`config.mk`:
```
export PLATFORM = asap7
export DESIGN_NAME = instruction_loader
export DESIGN_NICKNAME = d
export VERILOG_FILES = /design/src/rtl/loader_pkg.sv /design/src/rtl/byte_packer.sv /design/src/rtl/instruction_loader.sv
export SDC_FILE = /design/constraint.sdc
export NUM_CORES = 1
export LEC_CHECK = 0
export BUFFER_PORTS_ARGS = -buffer_cell BUFx2_ASAP7_75t_R
export CORE_MARGIN = 2
export CORE_UTILIZATION = 45
export CORNER = BC
export DETAILED_ROUTE_END_ITERATION = 12
export GPL_TIMING_DRIVEN = 0
export PLACE_DENSITY = 0.66
export SETUP_SLACK_MARGIN = 10.0
export SYNTH_ARGS = -nofsm -noshare
export SYNTH_HDL_FRONTEND = slang
export SYNTH_HIERARCHICAL = 1
export SYNTH_MINIMUM_KEEP_SIZE = 0
export SYNTH_SLANG_ARGS = --single-unit
```
`constraint.sdc`:
```
# times in ps, capacitances in fF
create_clock -name clock -period 425 [get_ports clock]
set_input_delay 63.75 -clock clock [delete_from_list [all_inputs] [get_ports clock]]
set_output_delay 63.75 -clock clock [all_outputs]
set_load 0.5 [all_outputs]
```
`src/rtl/loader_pkg.sv`:
```
// ---------------------------------------------------------------------------
// loader_pkg
// Shared definitions for the instruction loader: FSM state encoding, the
// default end-of-program word and the number of bytes per instruction word.
// Optional feature macro used by the loader: LOADER_CHECKSUM_EN.
// ---------------------------------------------------------------------------
package loader_pkg;

    localparam int NB_DATA_DEF    = 32;
    localparam int NB_BYTE_DEF    = 8;
    localparam int BYTES_PER_WORD = NB_DATA_DEF / NB_BYTE_DEF;

    localparam logic [NB_DATA_DEF-1:0] HALT_WORD_DEF = 32'hFFFF_FFFF;

    // CHECK is only reachable when the checksum feature is compiled in.
    typedef enum logic [2:0] {
        ST_IDLE  = 3'd0,
        ST_RECV  = 3'd1,
        ST_WRITE = 3'd2,
        ST_CHECK = 3'd3,
        ST_DONE  = 3'd4,
        ST_ERROR = 3'd5
    } state_t;

endpackage

```
`src/rtl/byte_packer.sv`:
```
// ---------------------------------------------------------------------------
// byte_packer
// Assembles accepted bytes into a big-endian word (first byte ends up in the
// MSB) and latches the finished word once the last byte of a word arrives.
//
// Ports:
//   clock        system clock, rising edge
//   reset        asynchronous, active-high reset
//   i_clear      synchronous clear of the shift register and byte counter
//   i_accept     i_byte is taken this cycle
//   i_byte       incoming byte
//   o_word       last completed word (held until the next word completes)
//   o_word_ready pulse: the byte accepted this cycle completes a word
// ---------------------------------------------------------------------------
module byte_packer
    import loader_pkg::*;
#(
    parameter int NB_DATA = 32,
    parameter int NB_BYTE = 8
) (
    input  logic               clock,
    input  logic               reset,
    input  logic               i_clear,
    input  logic               i_accept,
    input  logic [NB_BYTE-1:0] i_byte,
    output logic [NB_DATA-1:0] o_word,
    output logic               o_word_ready
);

    localparam logic [1:0] LAST_BYTE = 2'(BYTES_PER_WORD - 1);

    logic [NB_DATA-1:0] shift_q, shift_d;
    logic [NB_DATA-1:0] word_q,  word_d;
    logic [1:0]         count_q, count_d;

    // Shift in accepted bytes; on the last byte of a word, copy the complete
    // word into a separate holding register so the write data stays stable
    // while the next word is already being shifted in.
    always_comb begin
        shift_d      = shift_q;
        count_d      = count_q;
        word_d       = word_q;
        o_word_ready = 1'b0;
        if (i_clear) begin
            shift_d = '0;
            count_d = '0;
        end else if (i_accept) begin
            shift_d = {shift_q[NB_DATA-NB_BYTE-1:0], i_byte};
            count_d = count_q + 2'd1;
            if (count_q == LAST_BYTE) begin
                o_word_ready = 1'b1;
                word_d       = shift_d;
            end
        end
    end

    // Packer state registers.
    always_ff @(posedge clock or posedge reset) begin
        if (reset) begin
            shift_q <= '0;
            word_q  <= '0;
            count_q <= '0;
        end else begin
            shift_q <= shift_d;
            word_q  <= word_d;
            count_q <= count_d;
        end
    end

    assign o_word = word_q;

endmodule

```
`src/rtl/instruction_loader.sv`:
```
// ---------------------------------------------------------------------------
// instruction_loader
// Receives a serial byte stream, packs it into big-endian instruction words
// and writes them to consecutive instruction-memory word addresses until the
// HALT word is written (done) or memory runs out (overflow).
//
// Optional feature macro: LOADER_CHECKSUM_EN
//   When defined, a running XOR of every accepted byte is kept and one extra
//   byte after HALT is compared against it (CHECK state, o_checksum_err).
//   When undefined, HALT goes straight to DONE and o_checksum_err is 0.
//
// Ports:
//   clock, reset     rising-edge clock, asynchronous active-high reset
//   i_start          pulse: begin a new load (ignored while busy)
//   i_rx_data        received byte
//   i_rx_valid       i_rx_data valid this cycle
//   o_wr_en          instruction memory write strobe (WRITE state only)
//   o_wr_addr        word address of the write (held afterwards)
//   o_wr_data        instruction word written (held afterwards)
//   o_busy           load in progress (RECV/WRITE/CHECK)
//   o_done           HALT written
//   o_overflow       memory full before HALT
//   o_word_count     words written including HALT
//   o_checksum_err   checksum mismatch
// ---------------------------------------------------------------------------
module instruction_loader
    import loader_pkg::*;
#(
    parameter int                 NB_DATA   = 32,
    parameter int                 NB_BYTE   = 8,
    parameter int                 NB_ADDR   = 10,
    parameter logic [NB_DATA-1:0] HALT_WORD = HALT_WORD_DEF
) (
    input  logic               clock,
    input  logic               reset,
    input  logic               i_start,
    input  logic [NB_BYTE-1:0] i_rx_data,
    input  logic               i_rx_valid,
    output logic               o_wr_en,
    output logic [NB_ADDR-1:0] o_wr_addr,
    output logic [NB_DATA-1:0] o_wr_data,
    output logic               o_busy,
    output logic               o_done,
    output logic               o_overflow,
    output logic [NB_ADDR:0]   o_word_count,
    output logic               o_checksum_err
);

    localparam logic [NB_ADDR-1:0] ADDR_ONE  = 1;
    localparam logic [NB_ADDR-1:0] ADDR_LAST = '1;
    localparam logic [NB_ADDR:0]   CNT_ONE   = 1;

    state_t state_q, state_d;

    logic [NB_ADDR-1:0] addr_q,    addr_d;
    logic [NB_ADDR-1:0] wr_addr_q, wr_addr_d;
    logic [NB_ADDR:0]   count_q,   count_d;
    logic               done_q,    done_d;
    logic               ovf_q,     ovf_d;

`ifdef LOADER_CHECKSUM_EN
    logic [NB_BYTE-1:0] xor_q,     xor_d;
    logic               cerr_q,    cerr_d;
`endif

    logic               pk_clear;
    logic               pk_accept;
    logic               pk_ready;
    logic [NB_DATA-1:0] pk_word;
    logic               is_halt;
    logic               at_last_addr;
    logic               write_continue;

    byte_packer #(
        .NB_DATA (NB_DATA),
        .NB_BYTE (NB_BYTE)
    ) u_byte_packer (
        .clock        (clock),
        .reset        (reset),
        .i_clear      (pk_clear),
        .i_accept     (pk_accept),
        .i_byte       (i_rx_data),
        .o_word       (pk_word),
        .o_word_ready (pk_ready)
    );

    // In WRITE the packer still holds the word being written, so the next
    // state can be decided from it. A byte arriving during WRITE is only kept
    // when the load carries on, which lets bytes stream back-to-back.
    assign is_halt        = (pk_word == HALT_WORD);
    assign at_last_addr   = (addr_q == ADDR_LAST);
    assign write_continue = !is_halt && !at_last_addr;
    assign pk_accept      = i_rx_valid &&
                            ((state_q == ST_RECV) ||
                             ((state_q == ST_WRITE) && write_continue));

    // Next-state logic: start handling, word completion, write outcome and
    // (when compiled in) the checksum comparison.
    always_comb begin
        state_d   = state_q;
        addr_d    = addr_q;
        wr_addr_d = wr_addr_q;
        count_d   = count_q;
        done_d    = done_q;
        ovf_d     = ovf_q;
        pk_clear  = 1'b0;
`ifdef LOADER_CHECKSUM_EN
        xor_d     = xor_q;
        cerr_d    = cerr_q;
`endif
        unique case (state_q)
            ST_IDLE, ST_DONE, ST_ERROR: begin
                if (i_start) begin
                    state_d  = ST_RECV;
                    addr_d   = '0;
                    count_d  = '0;
                    done_d   = 1'b0;
                    ovf_d    = 1'b0;
                    pk_clear = 1'b1;
`ifdef LOADER_CHECKSUM_EN
                    xor_d    = '0;
                    cerr_d   = 1'b0;
`endif
                end
            end
            ST_RECV: begin
                if (pk_ready) begin
                    state_d   = ST_WRITE;
                    wr_addr_d = addr_q;
                end
            end
            ST_WRITE: begin
                count_d = count_q + CNT_ONE;
                if (is_halt) begin
`ifdef LOADER_CHECKSUM_EN
                    state_d = ST_CHECK;
`else
                    state_d = ST_DONE;
                    done_d  = 1'b1;
`endif
                end else if (at_last_addr) begin
                    state_d = ST_ERROR;
                    ovf_d   = 1'b1;
                end else begin
                    state_d = ST_RECV;
                    addr_d  = addr_q + ADDR_ONE;
                end
            end
`ifdef LOADER_CHECKSUM_EN
            ST_CHECK: begin
                if (i_rx_valid) begin
                    state_d = ST_DONE;
                    done_d  = 1'b1;
                    cerr_d  = (i_rx_data != xor_q);
                end
            end
`endif
            default: begin
                state_d = ST_IDLE;
            end
        endcase
`ifdef LOADER_CHECKSUM_EN
        if (pk_accept) begin
            xor_d = xor_q ^ i_rx_data;
        end
`endif
    end

    // State, address, counter and status flag registers.
    always_ff @(posedge clock or posedge reset) begin
        if (reset) begin
            state_q   <= ST_IDLE;
            addr_q    <= '0;
            wr_addr_q <= '0;
            count_q   <= '0;
            done_q    <= 1'b0;
            ovf_q     <= 1'b0;
`ifdef LOADER_CHECKSUM_EN
            xor_q     <= '0;
            cerr_q    <= 1'b0;
`endif
        end else begin
            state_q   <= state_d;
            addr_q    <= addr_d;
            wr_addr_q <= wr_addr_d;
            count_q   <= count_d;
            done_q    <= done_d;
            ovf_q     <= ovf_d;
`ifdef LOADER_CHECKSUM_EN
            xor_q     <= xor_d;
            cerr_q    <= cerr_d;
`endif
        end
    end

    assign o_wr_en      = (state_q == ST_WRITE);
    assign o_wr_addr    = wr_addr_q;
    assign o_wr_data    = pk_word;
    assign o_busy       = (state_q == ST_RECV) || (state_q == ST_WRITE) ||
                          (state_q == ST_CHECK);
    assign o_done       = done_q;
    assign o_overflow   = ovf_q;
    assign o_word_count = count_q;
`ifdef LOADER_CHECKSUM_EN
    assign o_checksum_err = cerr_q;
`else
    assign o_checksum_err = 1'b0;
`endif

endmodule

```
==> metrics.csv, run 1 <==
metric,value,unit
clock-skew-final,3.02,ps
fin_nets,665,
postCtsSetupBuffers,0,
setup_tns,0,ps
required,461,ps
min_period_over_period,0.852,
hold_buffers,0,
drv_slew,0,
cts_tree,built,
core_area,149,µm²
grt_max_degree,37,
drive_above_1_share,0.325,
ctsResizeCount,0,
cts.sinks,94,
synth_top_area_share,0.521,
clock.fmax,2760,MHz
yosysWarnings,33,
synth_top_cell_by_area,DFFASRHQNx1,
max_slew.worst_pin.slew,230,ps
wirelength,1490,µm
num_vias,5032,
cp-end-kind,register,
syn_inst,481,
synth_area,68.5,µm²
h-tree-depth,3,
place_congestion,0.563,
ys_types,31,
hold_depth,2,
placed_cells,732,
ant_nets,0,
hold_path.class,in -> reg,
setup_viol,0,
wl_per_cell,1.99,µm
worstSetupPathType,reg -> reg,
ys_ff_latch,94,
status,completed,
n_antenna_cell,0,
grt_pass1_wl,2340,µm
routed_via_density,6.73,
synth_area_leaders,"DFFASRHQNx1 (52%), OA21x2 (7.0%), INVx1 (6.7%)",
numCtsBuffers,9,
total_leakage_power,38.2,nW
synth_simple_gate_area_frac,0.203,
cts.path.max_buffers,2,
clk_latency,49,ps
vdd_drop_max,3.58,mV
hold_viol,0,
ios,70,
slew-limit-headroom,0.281,
area_growth,20.0,%
synth_compound_area_frac,0.166,
drcViolationCount,0,
grt.total_usage,0.0683,
synth_xor_area_frac,0.00234,
synth.avg_cell_area,0.142,µm²
first_global_vias,4515,
final_cells,748,
period_minus_slack,362,ps
seq_area_frac_synth,0.521,
die_h,16.3,µm
grt.overflow.total,0,
max_cap_violations,0,
io_buffers,68,
dr.first_iter.drc_count,229,
rr_worst_depth,12,
synth_comb_area_leader,simple AND/OR/NAND/NOR gates,
start_util,0.460,
hpwl,1150,µm
drt-pass1-iter-count,4,
dieArea,267,µm²
rows,45,
die_x,16.3,µm
critical_path_arrival,398,ps
cp_max_fo,11,
clkTransAtPathRegs,20,ps
start_kind,register,
synth_fa_ha_area_frac,0,
power_density,17000,nW/µm²
rsz0062_at_grt,no,
clock-root-buffer,BUFx4,
==> stage by stage <==
| stage | hold slack [ps] | cell area [µm²] | worst slack [ps] | power, W | util |
|---|---|---|---|---|---|
| after detailed placement | 42.5 | 80.4 | 66.6 | 0.00121 | 0.540 |
| after floorplan | 38.3 | 72.5 | 95.5 | 0.00105 | - |
| after global routing | 29.6 | 82.1 | 51.2 | 0.00145 | 0.551 |
| after CTS | 30.9 | 82.1 | 64.6 | 0.00140 | 0.551 |
| final | 32.8 | 82.1 | 62.8 | 0.00140 | 0.551 |
| after global placement | 42.2 | 80.1 | 70.0 | 0.00120 | 0.538 |
==> worst max-delay path, stage by stage, from the launching register on <==
cell         delay (ps)
DFFASRHQNx1          59
OR4x1                44
OR4x1                40
AND2x2               25
AND2x2               21
OA21x2               19
BUFx6f               15
AND4x2               24
BUFx6f               19
AND2x2               19
BUFx2                27
NAND2x1              13
OA21x2               17
==> power by group <==
part           total (W)  internal (W)  switching (W)
registers       0.000572      0.000500      0.0000725
clock network   0.000198     0.0000891       0.000109
logic           0.000628      0.000321       0.000306
==> cell type report <==
type,instances,area [µm²]
plain buffers,29,2.54
fillers,823,66.8
inverters,107,4.74
flip-flops and latches,94,35.6
repair buffers,69,5.28
well taps,90,2.62
clock buffers,14,1.55
clock inverters,2,0.175
tie cells,95,4.16
multi-input cells,248,25.4
==> cell usage after synthesis, drive strengths merged <==
cell       instances
AND2              14
AND3              16
AND4              15
AO21              14
AO211              2
AO22               1
AO221              5
AO32               3
AOI21              1
BUF               29
DFFASRHQN         94
INV              107
NAND2             43
NOR2               8
OA21              47
OA211             28
OA22               1
OAI21              1
OR2                2
OR3                6
OR4                6
OR5               34
TIEHI              2
TIELO              1
XNOR2              1
==> flip-flops by register name, indices dropped and copies added (netlist names) <==
| name | count |
|---|---|
| addr_q | 10 |
| o_done | 1 |
| o_overflow | 1 |
| o_word_count | 11 |
| o_wr_addr | 10 |
| state_q | 3 |
| u_byte_packer/count_q | 2 |
| u_byte_packer/o_word | 32 |
| u_byte_packer/shift_q | 24 |
==> kinds of logic after synthesis <==
group,after synthesis
xor gates and xnor gates,1
DFF,94
buffers and inverters,136
AOI/OAI and AO/OA,103
and+or+nand+nor,144
other,3
==> worst paths after layout <==
kind / startpoint / end / slack (ps)
worst max-delay path: addr_q[0] / o_wr_addr[1] / 63
max in group asynchronous: reset / o_word_count[2] / 312
min in group asynchronous: reset / u_byte_packer/o_word[26] / 34
worst min register to register: o_overflow / o_overflow / 42
worst min-delay path: i_start / state_q[0] / 33
worst max register to register: addr_q[0] / o_wr_addr[1] / 63
==> layer usage <==
layer	vias up	track usage	wire length [µm]
M4	35	0.0281	169
M2	2807	0.169	621
M3	317	0.120	651
M1	1873	-	-
M7	-	0	0
M5	0	0.0200	43
M6	0	0	0
==> cell usage in the layout, fill, tap and decap left out <==
| master | instances |
|---|---|
| BUFx8 | 1 |
| AO22x1 | 1 |
| AND2x2 | 14 |
| INVx5 | 1 |
| AO211x2 | 2 |
| XNOR2x2 | 1 |
| OR2x2 | 2 |
| OA21x2 | 47 |
| BUFx4 | 9 |
| INVx1 | 104 |
| INVx2 | 2 |
| AOI21x1 | 1 |
| AND4x2 | 1 |
| OA211x2 | 28 |
| TIEHIx1 | 94 |
| AND3x1 | 16 |
| AO32x1 | 3 |
| INVx3 | 2 |
| BUFx16f | 1 |
| BUFx12 | 1 |
| AO221x1 | 5 |
| DFFASRHQNx1 | 94 |
| AO21x1 | 13 |
| OR4x1 | 6 |
| OR5x1 | 34 |
| BUFx2 | 91 |
| AO21x2 | 1 |
| AND4x1 | 14 |
| OAI21x1 | 1 |
| BUFx3 | 4 |
| OR3x1 | 6 |
| NAND2x1 | 43 |
| OA22x2 | 1 |
| BUFx6f | 5 |
| NOR2x1 | 8 |
| TIELOx1 | 1 |
Power figures use the tool's default switching activity.
==> run 2: changes to the inputs <==
CTS_BUF_LIST = BUFx2_ASAP7_75t_R BUFx4_ASAP7_75t_R BUFx8_ASAP7_75t_R   (was unset)
==> metrics.csv, run 2 (synthesized netlist as in run 1, its figures left out) <==
metric,value,unit,change
grt.total_usage,0.0684,,was 0.0683
crit_top_cell,AND2x2,,unchanged
clock-skew-final,3.00,ps,was 3.02 ps
drive_above_1_share,0.325,,unchanged
vdd_drop_max,3.57,mV,was 3.58 mV
cts_tree,built,,unchanged
path_delay_family,simple AND/OR/NAND/NOR gates,,unchanged
numCtsBuffers,9,,unchanged
hold_ws,32.8,ps,about the same
wl_m2,618,µm,was 621 µm
total_leakage_power,38.0,nW,was 38.2 nW
core_area,149,µm²,unchanged
seq_area,35.6,µm²,unchanged
h-tree-depth,3,,unchanged
final_cells,748,,unchanged
rr_worst_depth,12,,unchanged
wirelength,1490,µm,about the same
num_vias,5032,,unchanged
hold_buffers,0,,unchanged
cp-end-kind,register,,unchanged
top_layer,M5,,unchanged
hp-start,i_start,,unchanged
hold_depth,2,,unchanged
wl_per_cell,1.99,µm,about the same
cp_slowest_cell,DFFASRHQNx1,,unchanged
cts.path.max_buffers,2,,unchanged
ctsResizeCount,0,,unchanged
final_common_cell,INVx1,,unchanged
io_buffers,68,,unchanged
drt-pass1-iter-count,4,,unchanged
dieArea,267,µm²,unchanged
postCtsSetupBuffers,0,,unchanged
place_congestion,0.563,,unchanged
slew-limit-headroom,0.281,,about the same
hold_viol,0,,unchanged
setup_tns,0,ps,unchanged
die_x,16.3,µm,unchanged
power_density,16900,nW/µm²,was 17000 nW/µm²
drcViolationCount,0,,unchanged
worstSetupPathType,reg -> reg,,unchanged
clock-root-buffer,BUFx4,,unchanged
area_growth,19.7,%,was 20.0%
setup_viol,0,,unchanged
required,461,ps,about the same
period_minus_slack,362,ps,about the same
largest_reg_flops,32,,unchanged
ant_nets,0,,unchanged
n_antenna_cell,0,,unchanged
dr.first_iter.drc_count,219,,was 229
critical_path.max_stage_delay,59,ps,about the same
routed_via_density,6.73,,unchanged
grt_max_degree,37,,unchanged
multiInputGateArea,25.4,µm²,unchanged
critical_path_arrival,399,ps,was 398 ps
cts.sinks,94,,unchanged
cp_max_fo,11,,unchanged
rows,45,,unchanged
rsz0062_at_grt,no,,unchanged
hold_end,state_q[0],,unchanged
clkTransAtPathRegs,20,ps,about the same
die_h,16.3,µm,unchanged
r2r_setup_slack,63,ps,about the same
hpwl,1150,µm,unchanged
grt_pass1_wl,2340,µm,unchanged
max_slew.worst_pin.slew,230,ps,about the same
start_kind,register,,unchanged
reg2reg_to,o_wr_addr[1],,unchanged
wl_m3,652,µm,was 651 µm
drv_slew,0,,unchanged
power,0.00138,W,was 0.00140 W
path_buf_inv,3,,unchanged
cp_num_cells,12,,unchanged
clk_latency,49,ps,about the same
reg2reg_from,addr_q[0],,unchanged
start_util,0.460,,unchanged
placed_cells,732,,unchanged
post-place-ws,66.6,ps,unchanged
grt.overflow.total,0,,unchanged
fin_nets,665,,unchanged
first_global_vias,4519,,was 4515
filler_cell_count,819,,was 823
status,completed,,unchanged
timing.final.ws_setup,62.5,ps,was 62.8 ps
min_period_over_period,0.853,,was 0.852
crit_chain,OR4x1 -> OR4x1 -> AND2x2 -> AND2x2 -> OA21x2 -> BUFx6f -> AND4x2 -> BUFx6f -> AND2x2 -> BUFx2 -> NAND2x1 -> OA21x2,,unchanged
m4WireLength,170,µm,was 169 µm
mostFrequentLayoutCells,"INVx1 (104), DFFASRHQNx1 (94), TIEHIx1 (94)",,unchanged
clock.fmax,2760,MHz,about the same
max_cap_violations,0,,unchanged
hold_path.class,in -> reg,,unchanged
ios,70,,unchanged
## run 2: metrics by stage
step	instance area, µm²	util
after floorplan	72.5	-
after global placement	80.1	0.538
after global routing	81.9	0.550
after CTS	81.9	0.550
final	81.9	0.550
after detailed placement	80.4	0.540
## run 2: how the worst max path moves through the flow
stage	start	to	slack (ps)
floorplan	addr_q[0]	o_wr_addr[0]	96
global placement	addr_q[0]	o_wr_addr[3]	70
detailed placement	addr_q[0]	o_wr_addr[3]	67
CTS	addr_q[0]	o_wr_addr[1]	65
global route	addr_q[0]	o_wr_addr[1]	51
finish	addr_q[0]	o_wr_addr[1]	63
## run 2: power by group
part	internal, W	leakage, nW	total [W]	switching [W]
Clock	0.0000741	1.13	0.000183	0.000109
Combinational	0.000321	26.0	0.000628	0.000306
Sequential	0.000500	10.8	0.000572	0.0000724
## run 2: cell type report
cell class                 count  share of cell area
timing repair buffer          69              0.0644
clock buffer                  13              0.0160
tie                           95              0.0507
clock inverter                 3             0.00285
sequential                    94               0.435
multi-input combinational    248               0.310
tap                           90              0.0320
buffer                        29              0.0310
inverter                     107              0.0578
## run 2: per-layer routing
layer / vias to the layer above / GRT usage
M2: 2812 / 0.169
M3: 312 / 0.120
M6: 0 / 0
M1: 1873 / -
M7: - / 0
M5: 0 / 0.0205
M4: 35 / 0.0281
## run 2: worst reg2reg max path, delay by kind of cell, from the launching register on
family / cells / stage delay (ps)
compound gates: 2 / 36
buf+inv: 3 / 62
flops: 1 / 59
simple gates: 7 / 193
